This design was run with a modified .lib file in place of the original IHP SG13G2 PDK's. Gate delays, capacitances and power were changed (see the excerpt below), so these are not the results of the original IHP SG13G2. The PDK's .lef, .gds and wire RC files are unchanged.

File: config.mk
export PLATFORM = ihp-sg13g2
export DESIGN_NAME = perf_counter_bank
export DESIGN_NICKNAME = d
export VERILOG_FILES = /design/src/rtl/perf_pkg.sv /design/src/rtl/perf_counter_cell.sv /design/src/rtl/perf_counter_bank.sv
export SDC_FILE = /design/constraint.sdc
export NUM_CORES = 1
export LEC_CHECK = 0
export BUFFER_PORTS_ARGS = -buffer_cell sg13g2_buf_1
export CAP_MARGIN = 20
export CORE_ASPECT_RATIO = 1.2
export CORE_MARGIN = 22
export CORE_UTILIZATION = 30
export CTS_CLUSTER_DIAMETER = 200
export CTS_CLUSTER_SIZE = 4
export DETAILED_ROUTE_END_ITERATION = 16
export GPL_TIMING_DRIVEN = 1
export LIB_FILES = /design/modified/sg13g2_stdcell_typ_1p20V_25C.lib
export PLACE_DENSITY = 0.42
export SETUP_SLACK_MARGIN = 0.5
export SLEW_MARGIN = 10
export SYNTH_ARGS = -nofsm -noshare
export SYNTH_HDL_FRONTEND = slang
export SYNTH_SLANG_ARGS = --single-unit
export TNS_END_PERCENT = 20
File: constraint.sdc
create_clock -name clk -period 2.3 [get_ports clk]
set_input_delay 0.46 -clock clk [delete_from_list [all_inputs] [get_ports clk]]
set_output_delay 0.46 -clock clk [all_outputs]
set_load 0.005 [all_outputs]
File: src/rtl/perf_pkg.sv
// Shared constants for the performance counter bank: FSM encoding and channel indices.
package perf_pkg;

    typedef enum logic {
        ST_RUN    = 1'b0,
        ST_FROZEN = 1'b1
    } perf_state_e;

    localparam int CH_CYCLE  = 0;
    localparam int CH_UNCOND = 1;
    localparam int CH_COND   = 2;
    localparam int CH_TAKEN  = 3;
    localparam int CH_LDUSE  = 4;

endpackage

File: src/rtl/perf_counter_cell.sv
// One counter channel: live count, shadow copy and sticky overflow flag.
module perf_counter_cell #(
    parameter int CNT_W = 32,
    parameter bit SAT   = 1'b0
) (
    input  logic             clk,
    input  logic             RST,
    input  logic             inc_i,
    input  logic             clr_i,
    input  logic             snap_i,
    output logic [CNT_W-1:0] cnt_o,
    output logic [CNT_W-1:0] shadow_o,
    output logic             ovf_o
);

    logic [CNT_W-1:0] cnt_q, cnt_d;
    logic [CNT_W-1:0] shadow_q, shadow_d;
    logic             ovf_q, ovf_d;
    logic             at_max;

    assign at_max = &cnt_q;

    always_comb begin
        cnt_d    = cnt_q;
        ovf_d    = ovf_q;
        // Shadow always captures the pre-edge value, so clr/inc on the same edge do not leak in.
        shadow_d = snap_i ? cnt_q : shadow_q;
        if (clr_i) begin
            cnt_d = '0;
            ovf_d = 1'b0;
        end else if (inc_i) begin
            ovf_d = ovf_q | at_max;
            cnt_d = (at_max && SAT) ? cnt_q : cnt_q + 1'b1;
        end
    end

    always_ff @(posedge clk) begin
        if (RST) begin
            cnt_q    <= '0;
            shadow_q <= '0;
            ovf_q    <= 1'b0;
        end else begin
            cnt_q    <= cnt_d;
            shadow_q <= shadow_d;
            ovf_q    <= ovf_d;
        end
    end

    assign cnt_o    = cnt_q;
    assign shadow_o = shadow_q;
    assign ovf_o    = ovf_q;

endmodule

File: src/rtl/perf_counter_bank.sv
// Cycle counter plus NUM_CH event counters with halt freeze, atomic snapshot and registered read port.
module perf_counter_bank
    import perf_pkg::*;
#(
    parameter int NUM_CH = 4,
    parameter int CNT_W  = 32,
    parameter bit SAT    = 1'b0,
    parameter int SEL_W  = 4
) (
    input  logic              clk,
    input  logic              RST,
    input  logic              halt,
    input  logic              clr,
    input  logic              snap,
    input  logic [NUM_CH-1:0] ev,
    input  logic [SEL_W-1:0]  rd_sel,
    input  logic              rd_shadow,
    output logic [CNT_W-1:0]  rd_data,
    output logic [NUM_CH:0]   ovf,
    output logic              frozen
);

    perf_state_e state_q, state_d;
    logic        count_en;
    logic        auto_snap;
    logic        snap_take;

    logic [NUM_CH:0]            inc;
    logic [NUM_CH:0][CNT_W-1:0] cnt;
    logic [NUM_CH:0][CNT_W-1:0] shd;
    logic [CNT_W-1:0]           rd_data_q, rd_data_d;

    always_comb begin
        state_d   = state_q;
        count_en  = 1'b0;
        auto_snap = 1'b0;
        case (state_q)
            ST_RUN: begin
                if (halt) begin
                    state_d   = ST_FROZEN;
                    auto_snap = 1'b1;
                end else begin
                    count_en = 1'b1;
                end
            end
            ST_FROZEN: begin
                if (!halt) state_d = ST_RUN;
            end
            default: state_d = ST_RUN;
        endcase
    end

    always_ff @(posedge clk) begin
        if (RST) state_q <= ST_RUN;
        else     state_q <= state_d;
    end

    assign snap_take     = snap | auto_snap;
    assign inc[0]        = count_en;
    assign inc[NUM_CH:1] = ev & {NUM_CH{count_en}};

    for (genvar k = 0; k <= NUM_CH; k++) begin : g_cell
        perf_counter_cell #(
            .CNT_W (CNT_W),
            .SAT   (SAT)
        ) u_cell (
            .clk      (clk),
            .RST      (RST),
            .inc_i    (inc[k]),
            .clr_i    (clr),
            .snap_i   (snap_take),
            .cnt_o    (cnt[k]),
            .shadow_o (shd[k]),
            .ovf_o    (ovf[k])
        );
    end

    // Unmatched selects (rd_sel > NUM_CH) fall through to zero.
    always_comb begin
        rd_data_d = '0;
        for (int k = 0; k <= NUM_CH; k++) begin
            if (rd_sel == SEL_W'(k)) rd_data_d = rd_shadow ? shd[k] : cnt[k];
        end
    end

    always_ff @(posedge clk) begin
        if (RST) rd_data_q <= '0;
        else     rd_data_q <= rd_data_d;
    end

    assign rd_data = rd_data_q;
    assign frozen  = (state_q == ST_FROZEN);

endmodule

File: ihp-sg13g2_excerpts/config.mk
# From ihp-sg13g2/config.mk (excerpt)
# The design's config.mk overrides what is set with ?=.
export DONT_USE_CELLS += \
sg13g2_lgcp_1 \
sg13g2_sighold \
sg13g2_slgcp_1 \
sg13g2_dfrbp_2
export IO_PLACER_V ?= Metal2
export IO_PLACER_H ?= Metal3
export CORE_MARGIN ?= 17.5
export PLACE_DENSITY ?= 0.65
export MIN_ROUTING_LAYER    ?= Metal2
export MAX_ROUTING_LAYER    ?= Metal5
File: ihp-sg13g2_excerpts/tech.lef
# From ihp-sg13g2/lef/sg13g2_tech.lef (excerpt)
LAYER Metal1
  TYPE ROUTING ;
  DIRECTION HORIZONTAL ;
  PITCH 0.42 ;
  WIDTH 0.16 ;
END Metal1
LAYER Metal2
  TYPE ROUTING ;
  DIRECTION VERTICAL ;
  PITCH 0.48 ;
  WIDTH 0.20 ;
END Metal2
LAYER Metal3
  TYPE ROUTING ;
  DIRECTION HORIZONTAL ;
  PITCH 0.42 ;
  WIDTH 0.20 ;
END Metal3
LAYER Metal4
  TYPE ROUTING ;
  DIRECTION VERTICAL ;
  PITCH 0.48 ;
  WIDTH 0.20 ;
END Metal4
LAYER Metal5
  TYPE ROUTING ;
  DIRECTION HORIZONTAL ;
  PITCH 0.42 ;
  WIDTH 0.20 ;
END Metal5
# From ihp-sg13g2/lef/sg13g2_stdcell.lef (excerpt)
SITE CoreSite
  CLASS CORE ;
  SIZE 0.48 BY 3.78 ;
END CoreSite
File: ihp-sg13g2_excerpts/setRC.tcl
# From ihp-sg13g2/setRC.tcl (excerpt)
# kohm/um and pF/um, for estimates until the routed wires are extracted.
set_layer_rc -layer Metal2 -resistance 2.53519E-03 -capacitance 1.69121E-04
set_layer_rc -layer Metal3 -resistance 1.54329E-03 -capacitance 1.82832E-04
set_layer_rc -layer Metal4 -resistance 6.31424E-04 -capacitance 1.66454E-04
set_layer_rc -layer Metal5 -resistance 6.84051E-04 -capacitance 8.57431E-05
set_wire_rc -signal -resistance 2.07259E-03 -capacitance 1.73072E-04
set_wire_rc -clock -resistance 2.48603E-03 -capacitance 1.44812E-04
File: ihp-sg13g2_excerpts/modified/cells.lib
/* Modified .lib (not the original IHP SG13G2 values) */
/* An excerpt, not the whole library; the values are the modified ones that the flow read. It holds,
   for a selection of cell families, the type with the most total area after synthesis (run 1). It
   also covers part of the worst setup path after synthesis (run 1). Delay tables are given for some
   arcs of that path, cut to the rows and columns near its slews and loads. Where several tables fit
   an arc's edges, the slowest sets its delay; tables that set no delay on this path are left out.
   Further tables are examples, with their first few index points only. Everything else is left out.
   */
/* /design/modified/sg13g2_stdcell_typ_1p20V_25C.lib (modified) */
library (sg13g2_stdcell_typ_1p20V_25C) {
  delay_model : table_lookup;
  capacitive_load_unit (1,pf);
  leakage_power_unit : "1pW";
  time_unit : "1ns";
  voltage_unit : "1V";
  nom_voltage : 1.2;
  power_lut_template (POWER_7x7ds1) {
    variable_1 : input_transition_time;
    variable_2 : total_output_net_capacitance;
  }
  lu_table_template (TIMING_DELAY_7x7ds1) {
    variable_1 : input_net_transition;
    variable_2 : total_output_net_capacitance;
  }
  power_lut_template (passive_POWER_7x1ds1) {
    variable_1 : input_transition_time;
  }
  cell (sg13g2_a21oi_1) {
    area : 9.072;
    cell_leakage_power : 172.86;
    pin (Y) {
      direction : "output";
      function : "!((A1*A2)+B1)";
      timing () {
        related_pin : "A1";
        timing_sense : negative_unate;
        timing_type : combinational;
        cell_rise (TIMING_DELAY_7x7ds1) {
          index_1 ("0.0186, 0.0966");
          index_2 ("0.001, 0.0234, 0.039");
          values ( \
            "0.0309607, 0.117944, 0.177366", \
            "0.0479475, 0.139367, 0.199069" \
          );
        }
      }
      internal_power () {
        related_pin : "B1";
        rise_power (POWER_7x7ds1) {
          index_1 ("0.0186, 0.0966");
          index_2 ("0.001, 0.0234");
          values ( \
            "0.00185202, 0.00222153", \
            "0.00180293, 0.00201601" \
          );
        }
      }
    }
    pin (A1) {
      direction : "input";
      capacitance : 0.00277281;
    }
    pin (A2) {
      direction : "input";
      capacitance : 0.00280553;
    }
    pin (B1) {
      direction : "input";
      capacitance : 0.00264803;
    }
  }
  cell (sg13g2_and2_1) {
    area : 9.072;
    cell_leakage_power : 137.61;
    pin (X) {
      direction : "output";
      function : "(A*B)";
      timing () {
        related_pin : "A";
        timing_sense : positive_unate;
        timing_type : combinational;
        cell_rise (TIMING_DELAY_7x7ds1) {
          index_1 ("0.0186, 0.0966");
          index_2 ("0.001, 0.0234");
          values ( \
            "0.0510491, 0.104013", \
            "0.0758351, 0.129549" \
          );
        }
      }
    }
    pin (A) {
      direction : "input";
      capacitance : 0.00277139;
    }
    pin (B) {
      direction : "input";
      capacitance : 0.00276437;
    }
  }
  cell (sg13g2_buf_1) {
    area : 7.2576;
    cell_leakage_power : 142.309;
    pin (X) {
      direction : "output";
      function : "A";
    }
    pin (A) {
      direction : "input";
      capacitance : 0.00219549;
    }
  }
  cell (sg13g2_buf_16) {
    area : 45.36;
    pin (X) {
      direction : "output";
      function : "A";
      timing () {
        related_pin : "A";
        timing_sense : positive_unate;
        timing_type : combinational;
        cell_fall (TIMING_DELAY_7x7ds1) {
          index_1 ("0.0186, 0.0966");
          index_2 ("0.001, 0.3744");
          values ( \
            "0.0732226, 0.15029", \
            "0.116182, 0.19475" \
          );
        }
      }
    }
    pin (A) {
      direction : "input";
      capacitance : 0.0165384;
    }
  }
  cell (sg13g2_buf_4) {
    area : 14.5152;
    pin (X) {
      direction : "output";
      function : "A";
      timing () {
        related_pin : "A";
        timing_sense : positive_unate;
        timing_type : combinational;
        cell_fall (TIMING_DELAY_7x7ds1) {
          index_1 ("0.0186, 0.0966");
          index_2 ("0.001, 0.0936, 0.156");
          values ( \
            "0.0724357, 0.146909, 0.187988", \
            "0.11582, 0.191464, 0.232725" \
          );
        }
      }
    }
    pin (A) {
      direction : "input";
      capacitance : 0.00359109;
    }
  }
  cell (sg13g2_buf_8) {
    area : 23.5872;
    pin (X) {
      direction : "output";
      function : "A";
      timing () {
        related_pin : "A";
        timing_sense : positive_unate;
        timing_type : combinational;
        cell_fall (TIMING_DELAY_7x7ds1) {
          index_1 ("0.0186, 0.0966");
          index_2 ("0.001, 0.1872");
          values ( \
            "0.0731273, 0.149157", \
            "0.11623, 0.193663" \
          );
        }
      }
    }
    pin (A) {
      direction : "input";
      capacitance : 0.00830881;
    }
  }
  cell (sg13g2_dfrbpq_1) {
    area : 48.9888;
    cell_leakage_power : 633.04;
    pin (Q) {
      direction : "output";
      function : "IQ";
      timing () {
        related_pin : "CLK";
        timing_sense : non_unate;
        timing_type : rising_edge;
        cell_rise (TIMING_DELAY_7x7ds1) {
          index_1 ("0.0186, 0.0966");
          index_2 ("0.001, 0.0234, 0.039");
          values ( \
            "0.182885, 0.259221, 0.3099", \
            "0.226843, 0.303851, 0.354667" \
          );
        }
      }
    }
    pin (CLK) {
      direction : "input";
      capacitance : 0.00207726;
      internal_power () {
        rise_power (passive_POWER_7x1ds1) {
          index_1 ("0.0186, 0.0966, 0.174");
          values ( \
            "0.0114887, 0.0110869, 0.0111144" \
          );
        }
      }
    }
    pin (D) {
      direction : "input";
      capacitance : 0.00106471;
    }
    pin (RESET_B) {
      direction : "input";
      capacitance : 0.00381499;
    }
    ff (IQ,IQN) {
      clear : "RESET_B'";
      clocked_on : "CLK";
      next_state : "D";
    }
  }
  cell (sg13g2_inv_1) {
    area : 5.4432;
    cell_leakage_power : 114.666;
    pin (Y) {
      direction : "output";
      function : "!(A)";
      timing () {
        related_pin : "A";
        timing_sense : negative_unate;
        timing_type : combinational;
        cell_rise (TIMING_DELAY_7x7ds1) {
          index_1 ("0.0186, 0.0966, 0.174");
          index_2 ("0.001, 0.0234, 0.039");
          values ( \
            "0.0125445, 0.0517871, 0.0781636", \
            "0.0242984, 0.0777012, 0.105129", \
            "0.0301702, 0.0982283, 0.128855" \
          );
        }
      }
    }
    pin (A) {
      direction : "input";
      capacitance : 0.00209324;
    }
  }
  cell (sg13g2_mux2_1) {
    area : 18.144;
    cell_leakage_power : 322.704;
    pin (X) {
      direction : "output";
      function : "(!S*A0)+(S*A1)";
      timing () {
        related_pin : "A0";
        timing_sense : positive_unate;
        timing_type : combinational;
        cell_rise (TIMING_DELAY_7x7ds1) {
          index_1 ("0.0186, 0.0966");
          index_2 ("0.001, 0.0234");
          values ( \
            "0.0567666, 0.107509", \
            "0.0822841, 0.133266" \
          );
        }
      }
    }
    pin (A0) {
      direction : "input";
      capacitance : 0.00305861;
    }
    pin (A1) {
      direction : "input";
      capacitance : 0.00317307;
    }
    pin (S) {
      direction : "input";
      capacitance : 0.00555534;
    }
  }
  cell (sg13g2_nand2_1) {
    area : 7.2576;
    cell_leakage_power : 148.679;
    pin (Y) {
      direction : "output";
      function : "!(A*B)";
      timing () {
        related_pin : "A";
        timing_sense : negative_unate;
        timing_type : combinational;
        cell_rise (TIMING_DELAY_7x7ds1) {
          index_1 ("0.0186, 0.0966, 0.174");
          index_2 ("0.001, 0.0234, 0.039");
          values ( \
            "0.0149939, 0.0573278, 0.0858634", \
            "0.0288457, 0.0854786, 0.115032", \
            "0.0357583, 0.107783, 0.140866" \
          );
        }
      }
      internal_power () {
        related_pin : "B";
        rise_power (POWER_7x7ds1) {
          index_1 ("0.0186, 0.0966, 0.174");
          index_2 ("0.001, 0.0234");
          values ( \
            "0.0022826, 0.00245524", \
            "0.00210409, 0.00229595", \
            "0.00224022, 0.00222379" \
          );
        }
      }
    }
    pin (A) {
      direction : "input";
      capacitance : 0.00239532;
    }
    pin (B) {
      direction : "input";
      capacitance : 0.00247184;
    }
  }
  cell (sg13g2_nor2_1) {
    area : 7.2576;
    cell_leakage_power : 120.239;
    pin (Y) {
      direction : "output";
      function : "!(A+B)";
      timing () {
        related_pin : "B";
        timing_sense : negative_unate;
        timing_type : combinational;
        cell_rise (TIMING_DELAY_7x7ds1) {
          index_1 ("0.0186, 0.0966, 0.174");
          index_2 ("0.001, 0.0234");
          values ( \
            "0.0212662, 0.10073", \
            "0.034991, 0.121913", \
            "0.0424045, 0.141869" \
          );
        }
      }
    }
    pin (A) {
      direction : "input";
      capacitance : 0.00319271;
    }
    pin (B) {
      direction : "input";
      capacitance : 0.00306501;
    }
  }
  cell (sg13g2_o21ai_1) {
    area : 9.072;
    cell_leakage_power : 121.574;
    pin (Y) {
      direction : "output";
      function : "!((A1+A2)*B1)";
      timing () {
        related_pin : "A1";
        timing_sense : negative_unate;
        timing_type : combinational;
        cell_rise (TIMING_DELAY_7x7ds1) {
          index_1 ("0.0186, 0.0966, 0.174");
          index_2 ("0.001, 0.0234, 0.039");
          values ( \
            "0.0541416, 0.181138, 0.268097", \
            "0.0772321, 0.207386, 0.294574", \
            "0.092246, 0.22985, 0.317357" \
          );
        }
      }
    }
    pin (A1) {
      direction : "input";
      capacitance : 0.0034727;
    }
    pin (A2) {
      direction : "input";
      capacitance : 0.00344082;
    }
    pin (B1) {
      direction : "input";
      capacitance : 0.00330592;
    }
  }
  cell (sg13g2_or2_2) {
    area : 10.8864;
    pin (X) {
      direction : "output";
      function : "(A+B)";
      timing () {
        related_pin : "A";
        timing_sense : positive_unate;
        timing_type : combinational;
        cell_fall (TIMING_DELAY_7x7ds1) {
          index_1 ("0.0186, 0.0966");
          index_2 ("0.001, 0.0468, 0.078");
          values ( \
            "0.103689, 0.171155, 0.203483", \
            "0.130053, 0.197969, 0.230588" \
          );
        }
      }
    }
    pin (A) {
      direction : "input";
      capacitance : 0.0021368;
    }
    pin (B) {
      direction : "input";
      capacitance : 0.00198676;
    }
  }
  cell (sg13g2_or3_1) {
    area : 12.7008;
    cell_leakage_power : 186.542;
    pin (X) {
      direction : "output";
      function : "(A+B+C)";
    }
    pin (A) {
      direction : "input";
      capacitance : 0.00225698;
    }
    pin (B) {
      direction : "input";
      capacitance : 0.00219904;
    }
    pin (C) {
      direction : "input";
      capacitance : 0.00209068;
    }
  }
  cell (sg13g2_tiehi) {
    area : 7.2576;
    cell_leakage_power : 95.8091;
    pin (L_HI) {
      direction : "output";
      function : "1";
    }
  }
  cell (sg13g2_xor2_1) {
    area : 14.5152;
    cell_leakage_power : 238.414;
    pin (X) {
      direction : "output";
      function : "(A^B)";
      timing () {
        related_pin : "B";
        timing_sense : positive_unate;
        timing_type : combinational;
        when : "!A";
        cell_fall (TIMING_DELAY_7x7ds1) {
          index_1 ("0.0186, 0.0966, 0.174");
          index_2 ("0.001, 0.0234");
          values ( \
            "0.0874417, 0.153226", \
            "0.121152, 0.188497", \
            "0.144108, 0.213147" \
          );
        }
      }
    }
    pin (A) {
      direction : "input";
      capacitance : 0.00430895;
    }
    pin (B) {
      direction : "input";
      capacitance : 0.00385171;
    }
  }
}
Results with the modified .lib:
# [Cells and area after synthesis (run 1), for the excerpt's cell types]
[synth_cell_usage] lib_cell="dfrbpq_1" n=358 area_um2=17538.0
[synth_cell_usage] lib_cell="nand2_1" n=376 area_um2=2728.9
[synth_cell_usage] lib_cell="a21oi_1" n=219 area_um2=1986.8
[synth_cell_usage] lib_cell="mux2_1" n=89 area_um2=1614.8
[synth_cell_usage] lib_cell="xor2_1" n=94 area_um2=1364.4
[synth_cell_usage] lib_cell="nor2_1" n=146 area_um2=1059.6
[synth_cell_usage] lib_cell="buf_1" n=136 area_um2=987.0
[synth_cell_usage] lib_cell="buf_8" n=31 area_um2=731.2
[synth_cell_usage] lib_cell="and2_1" n=58 area_um2=526.2
[synth_cell_usage] lib_cell="buf_4" n=34 area_um2=493.5
[synth_cell_usage] lib_cell="or3_1" n=26 area_um2=330.2
[synth_cell_usage] lib_cell="o21ai_1" n=36 area_um2=326.6
[synth_cell_usage] lib_cell="inv_1" n=23 area_um2=125.2
[synth_cell_usage] lib_cell="buf_16" n=1 area_um2=45.4
[synth_cell_usage] lib_cell="or2_2" n=1 area_um2=10.9
[synth_cell_usage] lib_cell="tiehi" n=1 area_um2=7.3
[synth_cell_usage] lib_cell="types not in the excerpt (20)" n=453 area_um2=5078.5
[synth_cell_usage] lib_cell="all cells" n=2082 area_um2=34954.4

# [Cell delays on the worst setup path before layout (run 1)]
# Ideal clock, no wire load.
[synth_path_start] kind="input to register" input_arrival_ns=0.4600
[synth_path_arcs] lib_cell="buf_8" pins="A -> X" edge_in_out="fall -> fall" input_slew_ns=0.0000 fanout=5 load_pF=0.0130 arc_delay_ns=0.0677 t_out_ns=0.5277
[synth_path_arcs] lib_cell="or2_2" pins="A -> X" edge_in_out="fall -> fall" input_slew_ns=0.0231 fanout=1 load_pF=0.0163 arc_delay_ns=0.1277 t_out_ns=0.6554
[synth_path_arcs] lib_cell="buf_16" pins="A -> X" edge_in_out="fall -> fall" input_slew_ns=0.0456 fanout=10 load_pF=0.0486 arc_delay_ns=0.0980 t_out_ns=0.7534
[synth_path_arcs] lib_cell="or4_1" pins="A -> X" edge_in_out="fall -> fall" input_slew_ns=0.0300 fanout=1 load_pF=0.0034 arc_delay_ns=0.1717 t_out_ns=0.9251
[synth_path_arcs] lib_cell="buf_4" pins="A -> X" edge_in_out="fall -> fall" input_slew_ns=0.0374 fanout=5 load_pF=0.0145 arc_delay_ns=0.0938 t_out_ns=1.0189
[synth_path_arcs] lib_cell="or4_1" pins="C -> X" edge_in_out="fall -> fall" input_slew_ns=0.0311 fanout=1 load_pF=0.0038 arc_delay_ns=0.1558 t_out_ns=1.1747
[synth_path_arcs] lib_cell="xor2_1" pins="B -> X" edge_in_out="fall -> fall" input_slew_ns=0.0384 fanout=1 load_pF=0.0030 arc_delay_ns=0.1019 t_out_ns=1.2766
[synth_path_arcs] lib_cell="nor2_1" pins="B -> Y" edge_in_out="fall -> rise" input_slew_ns=0.0458 fanout=1 load_pF=0.0011 arc_delay_ns=0.0263 t_out_ns=1.3028
[synth_path_end] t_arrival_ns=1.3028 t_required_ns=2.1646 path_slack_ns=0.8618

Results with the modified .lib:
==> summary by stage, run 1 <==
Power
The power density over the cells is approximately 470 nW/um^2. After layout, the design draws a total of about 20 mW. VDD sags by at most ~21 mV. The analysis attributes to cell leakage a power of 7800 nW.

Global routing
The initial antenna violation count was 0. For this run, the total global-route usage over all layers was measured as 0.0669. The maximum number of pins on one net before global-route repair is 17. The first-pass GRT wire length is around 110 mm. The total grt overflow is 0. The via count of the first global-routing pass is 15,534.

Worst hold path
The worst hold path belongs to the class input port to register. The worst hold path depth is 2. The origin of the worst min-delay path is halt. The hold path endpoint is frozen$_SDFF_PP0_.

Setup path
The library cell contributing the largest single delay on the critical path is buf_1. The required time of the worst setup path is between 2000 and 3000 ps. The logic depth of the worst register-to-register path is 7. The sort of element at the start of the critical path is an input port. The startpoint of the most critical register-to-register path is frozen$_SDFF_PP0_. The cell family contributing the most delay on the critical path is buffers and inverters. For the worst setup path, the data arrival time is ~1800 ps.

The number of buffers and inverters on the critical path is 4. The signal on the critical path passes through buf_1, buf_2, buf_2, buf_1, mux2_1, a22oi_1, and2_1, a221oi_1. The maximum net fanout on the critical path is 8. The reg2reg setup slack is roughly 800 ps. The worst register-to-register path ends at g_cell[3].u_cell.cnt_o[22]$_SDFFE_PP0P_.

The worst setup path is captured at a register. By startpoint and endpoint, the worst setup path is classified as input port to register. The largest incremental delay on the critical path is about 300 ps.

Layout
The finished layout holds 2,507 standard cells, fillers aside. The proportion of layout cells with a drive suffix above 1 is 0.0682. The library cells used most frequently in the layout, excluding fill and tap cells, are nand2_1 (376), dfrbpq_1 (358), tiehi (358), a21oi_1 (219), buf_1 (217). The net count reported at finish is about 2,500. The number of fillers in the final layout is roughly 7,400.

Leaving out fill and tap cells, the most frequent cell in the layout is nand2_1. The layout overhead on the synthesized area is 18.9%. 0 antenna diodes ended up in the layout.

Timing
The max-slew violation count is 0. The smallest setup slack after layout is approximately 770 ps. The number of failing setup endpoints in the final timing report is 0. The final-layout setup total negative slack is 0 ps.

The period utilization is 0.664. The transition at the pin with the smallest max-transition slack is roughly 490 ps. Setup repair after global routing left no endpoint under its margin. The max-fanout violation count came to 1. The timing-limited maximum frequency is between 600 and 700 MHz. The number of hold violations in the final report came to 0. The worst path needs between 1500 and 2000 ps of the cycle, external delays included. Between clock sinks in the finished design, the worst skew comes to a little over 7 ps. The worst-case headroom to the max-slew limit is 0.803.

Detailed routing
The via count of the routed design is about 15,000. The routed wirelength normalized by instance count is 30.2 um. Summed over all layers, the routed wires come to 75.7 mm. The vias per cell is between 5 and 6. The count of nets left with antenna violations once routing finished came out at 0. The number of search-and-repair iterations in the first detailed-routing pass is 4. The detailed-route DRC error count is 0.

The first routing iteration left 666 violations.

Placed design
The instance count after placement with tap cells included is between 2,000 and 2,500. OpenSTA, run right after detailed placement, puts the worst setup slack at roughly 330 ps. The post-DP HPWL is just under 60 mm. At the end of routability-driven placement, the weighted congestion stood at slightly below 0.5. The quantity of I/O buffers inserted on ports is 51.

Outcome
The checks that failed: fanout limit. The flow ran to the end, but the final reports show violations.

Logic synthesis
The mean post-synth cell area is between 15 and 20 um^2. The netlist uses 36 different library cells. Of the synthesized area, sequential elements account for 0.502. Summing every instance area after synthesis gives between 30,000 and 40,000 um^2. The synthesized netlist cell count is around 2,100. The number of synthesized register bits is between 300 and 400. The number of warnings issued by yosys is 1.

Clock network
The number of clock buffers inserted by TritonCTS is roughly 110. The clock drives around 360 sinks. The number of resized instances in the post-cts repair step is 0.

The number of post-CTS setup repair buffers is 0. The clock reaches the later pin of the worst-skew pair after 390 ps. The root buffer cell is buf_16. After clock tree synthesis, the clock-pin slew on the worst setup and hold paths is ~20 ps.

The number of buffers inserted by hold repair at cts is 0. TritonCTS built the clock tree. The clock tree buffer depth is 3. The number of H-tree levels is 4.

Floorplan
The die width is around 360 um. The number of tap cells added at floorplan is 0. The placeable core region is ~120,000 um^2.

The number of standard-cell rows in the floorplan is slightly below 100. Measured along the y axis, the die boundary spans around 420 um. For this configuration, the core starts out at a cell density of 0.303. The full die area is between 100,000 and 150,000 um^2. The boundary pin count is 52.

Run
Max-cap violations in this run came to 0.
[flip-flops by register name, indices dropped and copies added, names as in the netlist]
name	count
frozen	1
g_cell.u_cell.shadow_o	160
rd_data	32
g_cell.u_cell.ovf_o	5
g_cell.u_cell.cnt_o	160
[cell families (layout without fill, tap and decap cells)]
| logic type | Yosys count | after routing | synth area share |
|---|---|---|---|
| other | 1 | 358 | 0.000208 |
| DFF | 358 | 358 | 0.502 |
| AOI/OAI and AO/OA | 391 | 391 | 0.112 |
| xor gates and xnor gates | 128 | 128 | 0.0532 |
| muxes | 89 | 89 | 0.0462 |
| buffers and inverters | 326 | 394 | 0.0944 |
| and+or+nand+nor | 789 | 789 | 0.192 |
[stage by stage]
stage               hold slack (ps)  utilization  instance area, um^2
global placement                275        0.316                36400
floorplan                       266            -                37500
global route                    201        0.360                41500
CTS                             200        0.360                41500
detailed placement              278        0.316                36400
finish                          275        0.360                41500
[power breakdown]
part           switching, mW  internal, mW
Clock                   2.42          7.87
Sequential            0.0109          8.81
Combinational          0.305         0.123
Total                   2.74          16.8
[routing by layer]
| metal | wire, um | vias up | track usage | part of all wire |
|---|---|---|---|---|
| Metal5 | 0 | - | 0 | 0 |
| Metal4 | 434 | 0 | 0 | 0.0057 |
| Metal3 | 37300 | 90 | 0.119 | 0.49 |
| Metal2 | 38000 | 6655 | 0.151 | 0.50 |
| Metal1 | - | 7797 | - | - |
[cell usage after synthesis]
master    count  area, um^2
a21o_1        4        50.8
a21oi_1     219        1990
a21oi_2       2        29.0
a221oi_1     34         494
a22oi_1      96        1040
and2_1       58         526
and3_1        9         114
and3_2        1        12.7
and4_1       20         290
buf_1       136         987
buf_16        1        45.4
buf_2       101         916
buf_4        34         494
buf_8        31         731
dfrbpq_1    358       17500
inv_1        23         125
mux2_1       89        1610
nand2_1     376        2730
nand2_2       1        10.9
nand2b_1      2        18.1
nand3_1      54         490
nand4_1      60         653
nor2_1      146        1060
nor2b_1       4        36.3
nor3_1        8        72.6
nor3_2        5        81.6
nor4_1        6        65.3
nor4_2        7         152
o21ai_1      36         327
or2_1         3        27.2
or2_2         1        10.9
or3_1        26         330
or4_1         2        29.0
tiehi         1        7.26
xnor2_1      34         494
xor2_1       94        1360
[cell type report]
cell class / count / area (um^2) / area share
Clock buffer: 113 / 5130 / 0.123
Sequential cell: 358 / 17500 / 0.422
Inverter: 23 / 125 / 0.00301
Multi-Input combinational cell: 1397 / 14100 / 0.340
Tie cell: 358 / 2600 / 0.0625
Timing Repair Buffer: 257 / 2040 / 0.0491
Clock inverter: 1 / 7.26 / 0.000175
[how the worst max path moves through the flow]
stage	from	cells past startpoint	endpoint
floorplan	halt	8	g_cell[3].u_cell.cnt_o[18]$_SDFFE_PP0P_
global placement	rd_sel[1]	8	rd_data[0]$_SDFF_PP0_
detailed placement	rd_sel[1]	8	rd_data[1]$_SDFF_PP0_
CTS	frozen$_SDFF_PP0_	7	g_cell[3].u_cell.cnt_o[22]$_SDFFE_PP0P_
global route	frozen$_SDFF_PP0_	7	g_cell[3].u_cell.cnt_o[22]$_SDFFE_PP0P_
finish	rd_sel[1]	8	rd_data[3]$_SDFF_PP0_
[worst register-to-register path, stage by stage (launching register included)]
cell,delay [ps]
dfrbpq_1,220
or2_2,160
buf_2,180
nor4_1,310
buf_2,250
nand4_1,80
xnor2_1,120
and2_1,70
No activity file was read; power rests on OpenSTA's default activity.
==> inputs of run 2 (changes only) <==
PLACE_DENSITY = 0.44   (was 0.42)
clock period = 1.4 ns   (was 2.3 ns; I/O delays follow)
Results with the modified .lib:
==> run 2 against run 1 <==
  * The flow still finishes with violations (fanout limit)
  * Worst setup slack got worse by 620 ps
  * Sequential share of layout area decreased by 2.4 points
  * Critical path depth unchanged
  * Clock-buffer cell count unchanged
  * Largest power group unchanged
  * Utilization increased by 2.2 points
  * Via count increased by 3.0%
  * First-iteration DRC count decreased by 3.3%
  * Worst hold slack got worse by 120 ps
  * Critical path type is now register to register
==> summary by stage, run 2 (synthesis results as in run 1) <==
Setup path
The maximum net fanout on the critical path is 8. The startpoint identified for the worst register-to-register timing path is frozen$_SDFF_PP0_. STA puts the critical path data required time at roughly 1700 ps. For flop-to-flop paths, the worst setup slack is roughly 150 ps. The worst setup path is captured at a register. The logic depth of the worst register-to-register path is 8. The critical path goes through or2_2, buf_8, buf_16, or4_1, buf_8, nor4_2, xnor2_1, nor2_1.

The most frequent cell on the critical path is buf_8. The library cell contributing the largest single delay on the critical path is or4_1. For the worst setup path, the data arrival time is 1500 ps. The largest incremental delay on the critical path is about 220 ps.

The worst setup path is launched from a register. The start-to-end type of the worst setup path is register to register. The critical register-to-register path endpoint is g_cell[3].u_cell.cnt_o[19]$_SDFFE_PP0P_.

Global routing
The via count of the first global-routing pass is about 16,000. The global routing usage on Metal4 is 0. The routing usage on Metal2 is 0.158. The initial antenna violation count is 0. The maximum number of pins on one net before global-route repair is 17. The overall track demand over capacity in global routing is 0.0672. The most heavily used metal layer in global routing is Metal2. The first global-routing pass estimated between 100 and 150 mm of wire.

The global-route Metal3 utilization is 0.114. The total grt overflow is 0.

Floorplan
The full die area is roughly 150,000 um^2. The starting density of the core is 0.303. The number of standard-cell rows in the floorplan is just under 100.

The die is roughly 360 um wide. The chip height is 418 um. 52 I/O pins were placed.

The design received a total of 0 well taps at floorplan. The placeable core region is 115,000 um^2.

Outcome
The run finished, with violations left. The final reports fail on fanout limit.

Layout
After filler insertion, the fill cell instance count of the layout stands at just over 7,000. The net count reported at finish is ~2,600. Leaving out fill and tap cells, the most frequent cell in the layout is nand2_1.

The diode insertion count for antenna repair is 0. The library cells used most frequently in the layout, excluding fill and tap cells, are nand2_1 (373), tiehi (358), dfrbpq_1 (340), buf_1 (239), a21oi_1 (218). The area growth from synthesis to layout is 26.2%.

The multi-input combinational cells in the finished layout cover a total of about 14,000 um^2. For this run, the share of the core covered by cells in the final layout is 0.382. With fillers left out, the area of the finished cells amounts to 44,100 um^2. The storage element area is roughly 18,000 um^2. In the final layout, the share of cells above drive strength 1 is 0.117.

Placed design
The count of buffers added on input and output ports is slightly above 50. The post-DP HPWL is ~60 mm. The weighted congestion at the end of routability-driven global placement is between 0.4 and 0.5.

Once placement finished, the instance area stood at just under 40,000 um^2.

Worst hold path
Counting instances, the worst hold path has a depth of 4. The origin of the worst min-delay path is ev[3]. The hold path endpoint is g_cell[4].u_cell.cnt_o[2]$_SDFFE_PP0P_. The worst hold path belongs to the class input port to register.

Power
The static power due to leakage is 7590 nW. The peak ir drop on the vdd network is ~13 mV. For this design the ratio of total power to cell area is 733 nW/um^2.

The design draws about 32 mW.

Detailed routing
The vias per cell is approximately 5.7. The detailed-route DRC error count is 0. The via count of the routed design is between 10,000 and 15,000. The routed wirelength normalized by instance count is 28.9 um.

Once detail routing completed, the nets flagged for antenna violations numbered 0. The sum of routed wire length over all layers is between 70 and 80 mm. Before antenna repair, the detailed router went through 4 iterations.

The number of violations reported at the end of detailed-routing iteration 0 is 644.

Clock network
The clock tree buffer depth is 3. Counting every sink on the clock net gives ~360. After clock tree synthesis, the flow added hold-fix buffers numbering 0.

Counting the buffers created by CTS gives ~110. The clock tree from TritonCTS is done. The clock transition time at the flip-flop clock pins of the worst setup and hold paths is around 20 ps. The tree is rooted in a buf_16. The insertion delay of the later-clocked pin in the worst-skew pair is 390 ps. CTS built an H-tree with a depth of 4.

Timing
Measured against its own limit, the worst slew margin works out to 0.896. The max-fanout violation count is 1. The transition at the pin with the smallest max-transition slack is ~260 ps. Summed over all failing endpoints, the final setup total negative slack is 0 ps. The period utilization is 0.894. Across the routed clock network, the largest skew measured is 10.2 ps. The number of hold violations in the final report is 0. Setup violations remaining at the end of the flow were counted as 0.

The timing-limited maximum frequency is between 700 and 800 MHz. The worst hold slack across all endpoints is roughly 150 ps. The max-slew violation count came to 0. The smallest clock period supported by the final layout is computed as between 1000 and 1500 ps. Setup repair after global routing could not meet its margin everywhere.

Run
The tool flagged a number of max-cap violations equal to 0.
-- run 2: cell types whose count changed in the layout (fill, tap and decap cells not counted), moves of 3 or more --
cell	before	now
buf_1	217	239
buf_16	113	117
buf_2	31	41
buf_4	3	29
buf_8	6	76
dfrbpq_1	358	340
dfrbpq_2	0	18
nand2_1	376	373
nand2_2	1	4
nor4_1	6	2
nor4_2	7	11
-- run 2: repair_timing --
| action | 4_1_cts | 5_1_grt |
|---|---|---|
| endpoints found under the hold margin | 0 | 0 |
| setup buffers | 12 | 12 |
| gates resized for setup | 14 | 44 |
| endpoints found under the setup margin | 369 | 384 |
| cloned | 0 | 0 |
| pin swaps | 14 | 12 |
-- run 2: how the worst max path moves through the flow --
stage	startpoint	endpoint	slack [ps]	depth (start not counted)
after global routing	frozen$_SDFF_PP0_	g_cell[0].u_cell.cnt_o[26]$_SDFFE_PP0P_	90	9
after detailed placement	rd_sel[1]	rd_data[9]$_SDFF_PP0_	-50	9
after global placement	rd_sel[1]	rd_data[9]$_SDFF_PP0_	-30	9
after floorplan	halt	g_cell[4].u_cell.cnt_o[31]$_SDFFE_PP0P_	160	9
final	frozen$_SDFF_PP0_	g_cell[3].u_cell.cnt_o[19]$_SDFFE_PP0P_	150	8
after CTS	frozen$_SDFF_PP0_	g_cell[1].u_cell.cnt_o[31]$_SDFFE_PP0P_	170	8
-- run 2: area by class of cell --
type | count | share of cell area
flip-flops and latches | 358 | 0.398
multi-input cells | 1397 | 0.322
clock buffers | 113 | 0.116
repair buffers | 389 | 0.102
tie cells | 358 | 0.0589
inverters | 23 | 0.00284
clock inverters | 1 | 0.000165
-- run 2: metal layers --
metal   wire (um)  part of all wire
Metal2      40000              0.52
Metal3      35700              0.47
Metal4        617            0.0081
Metal5          0                 0
-- run 2: report_power, final --
group	internal, mW	switching [mW]	total [mW]
sequential	14.5	0.0123	14.5
combinational	0.407	0.532	0.939
clock	12.9	3.99	16.9
total	27.8	4.53	32.3
-- run 2: through the flow --
step | setup slack [ps] | instances
detailed placement | -53.6 | 2501
finish | 148 | 2639
global placement | -31.1 | 2501
CTS | 165 | 2627
global route | 85.4 | 2639
floorplan | 165 | 2439
-- run 2: critical path, delay by kind of cell, from the launching register on --
kind	cells	cell delay [ps]
simple gates	4	460
buf+inv	3	320
flops	1	210
xor+xnor	1	120
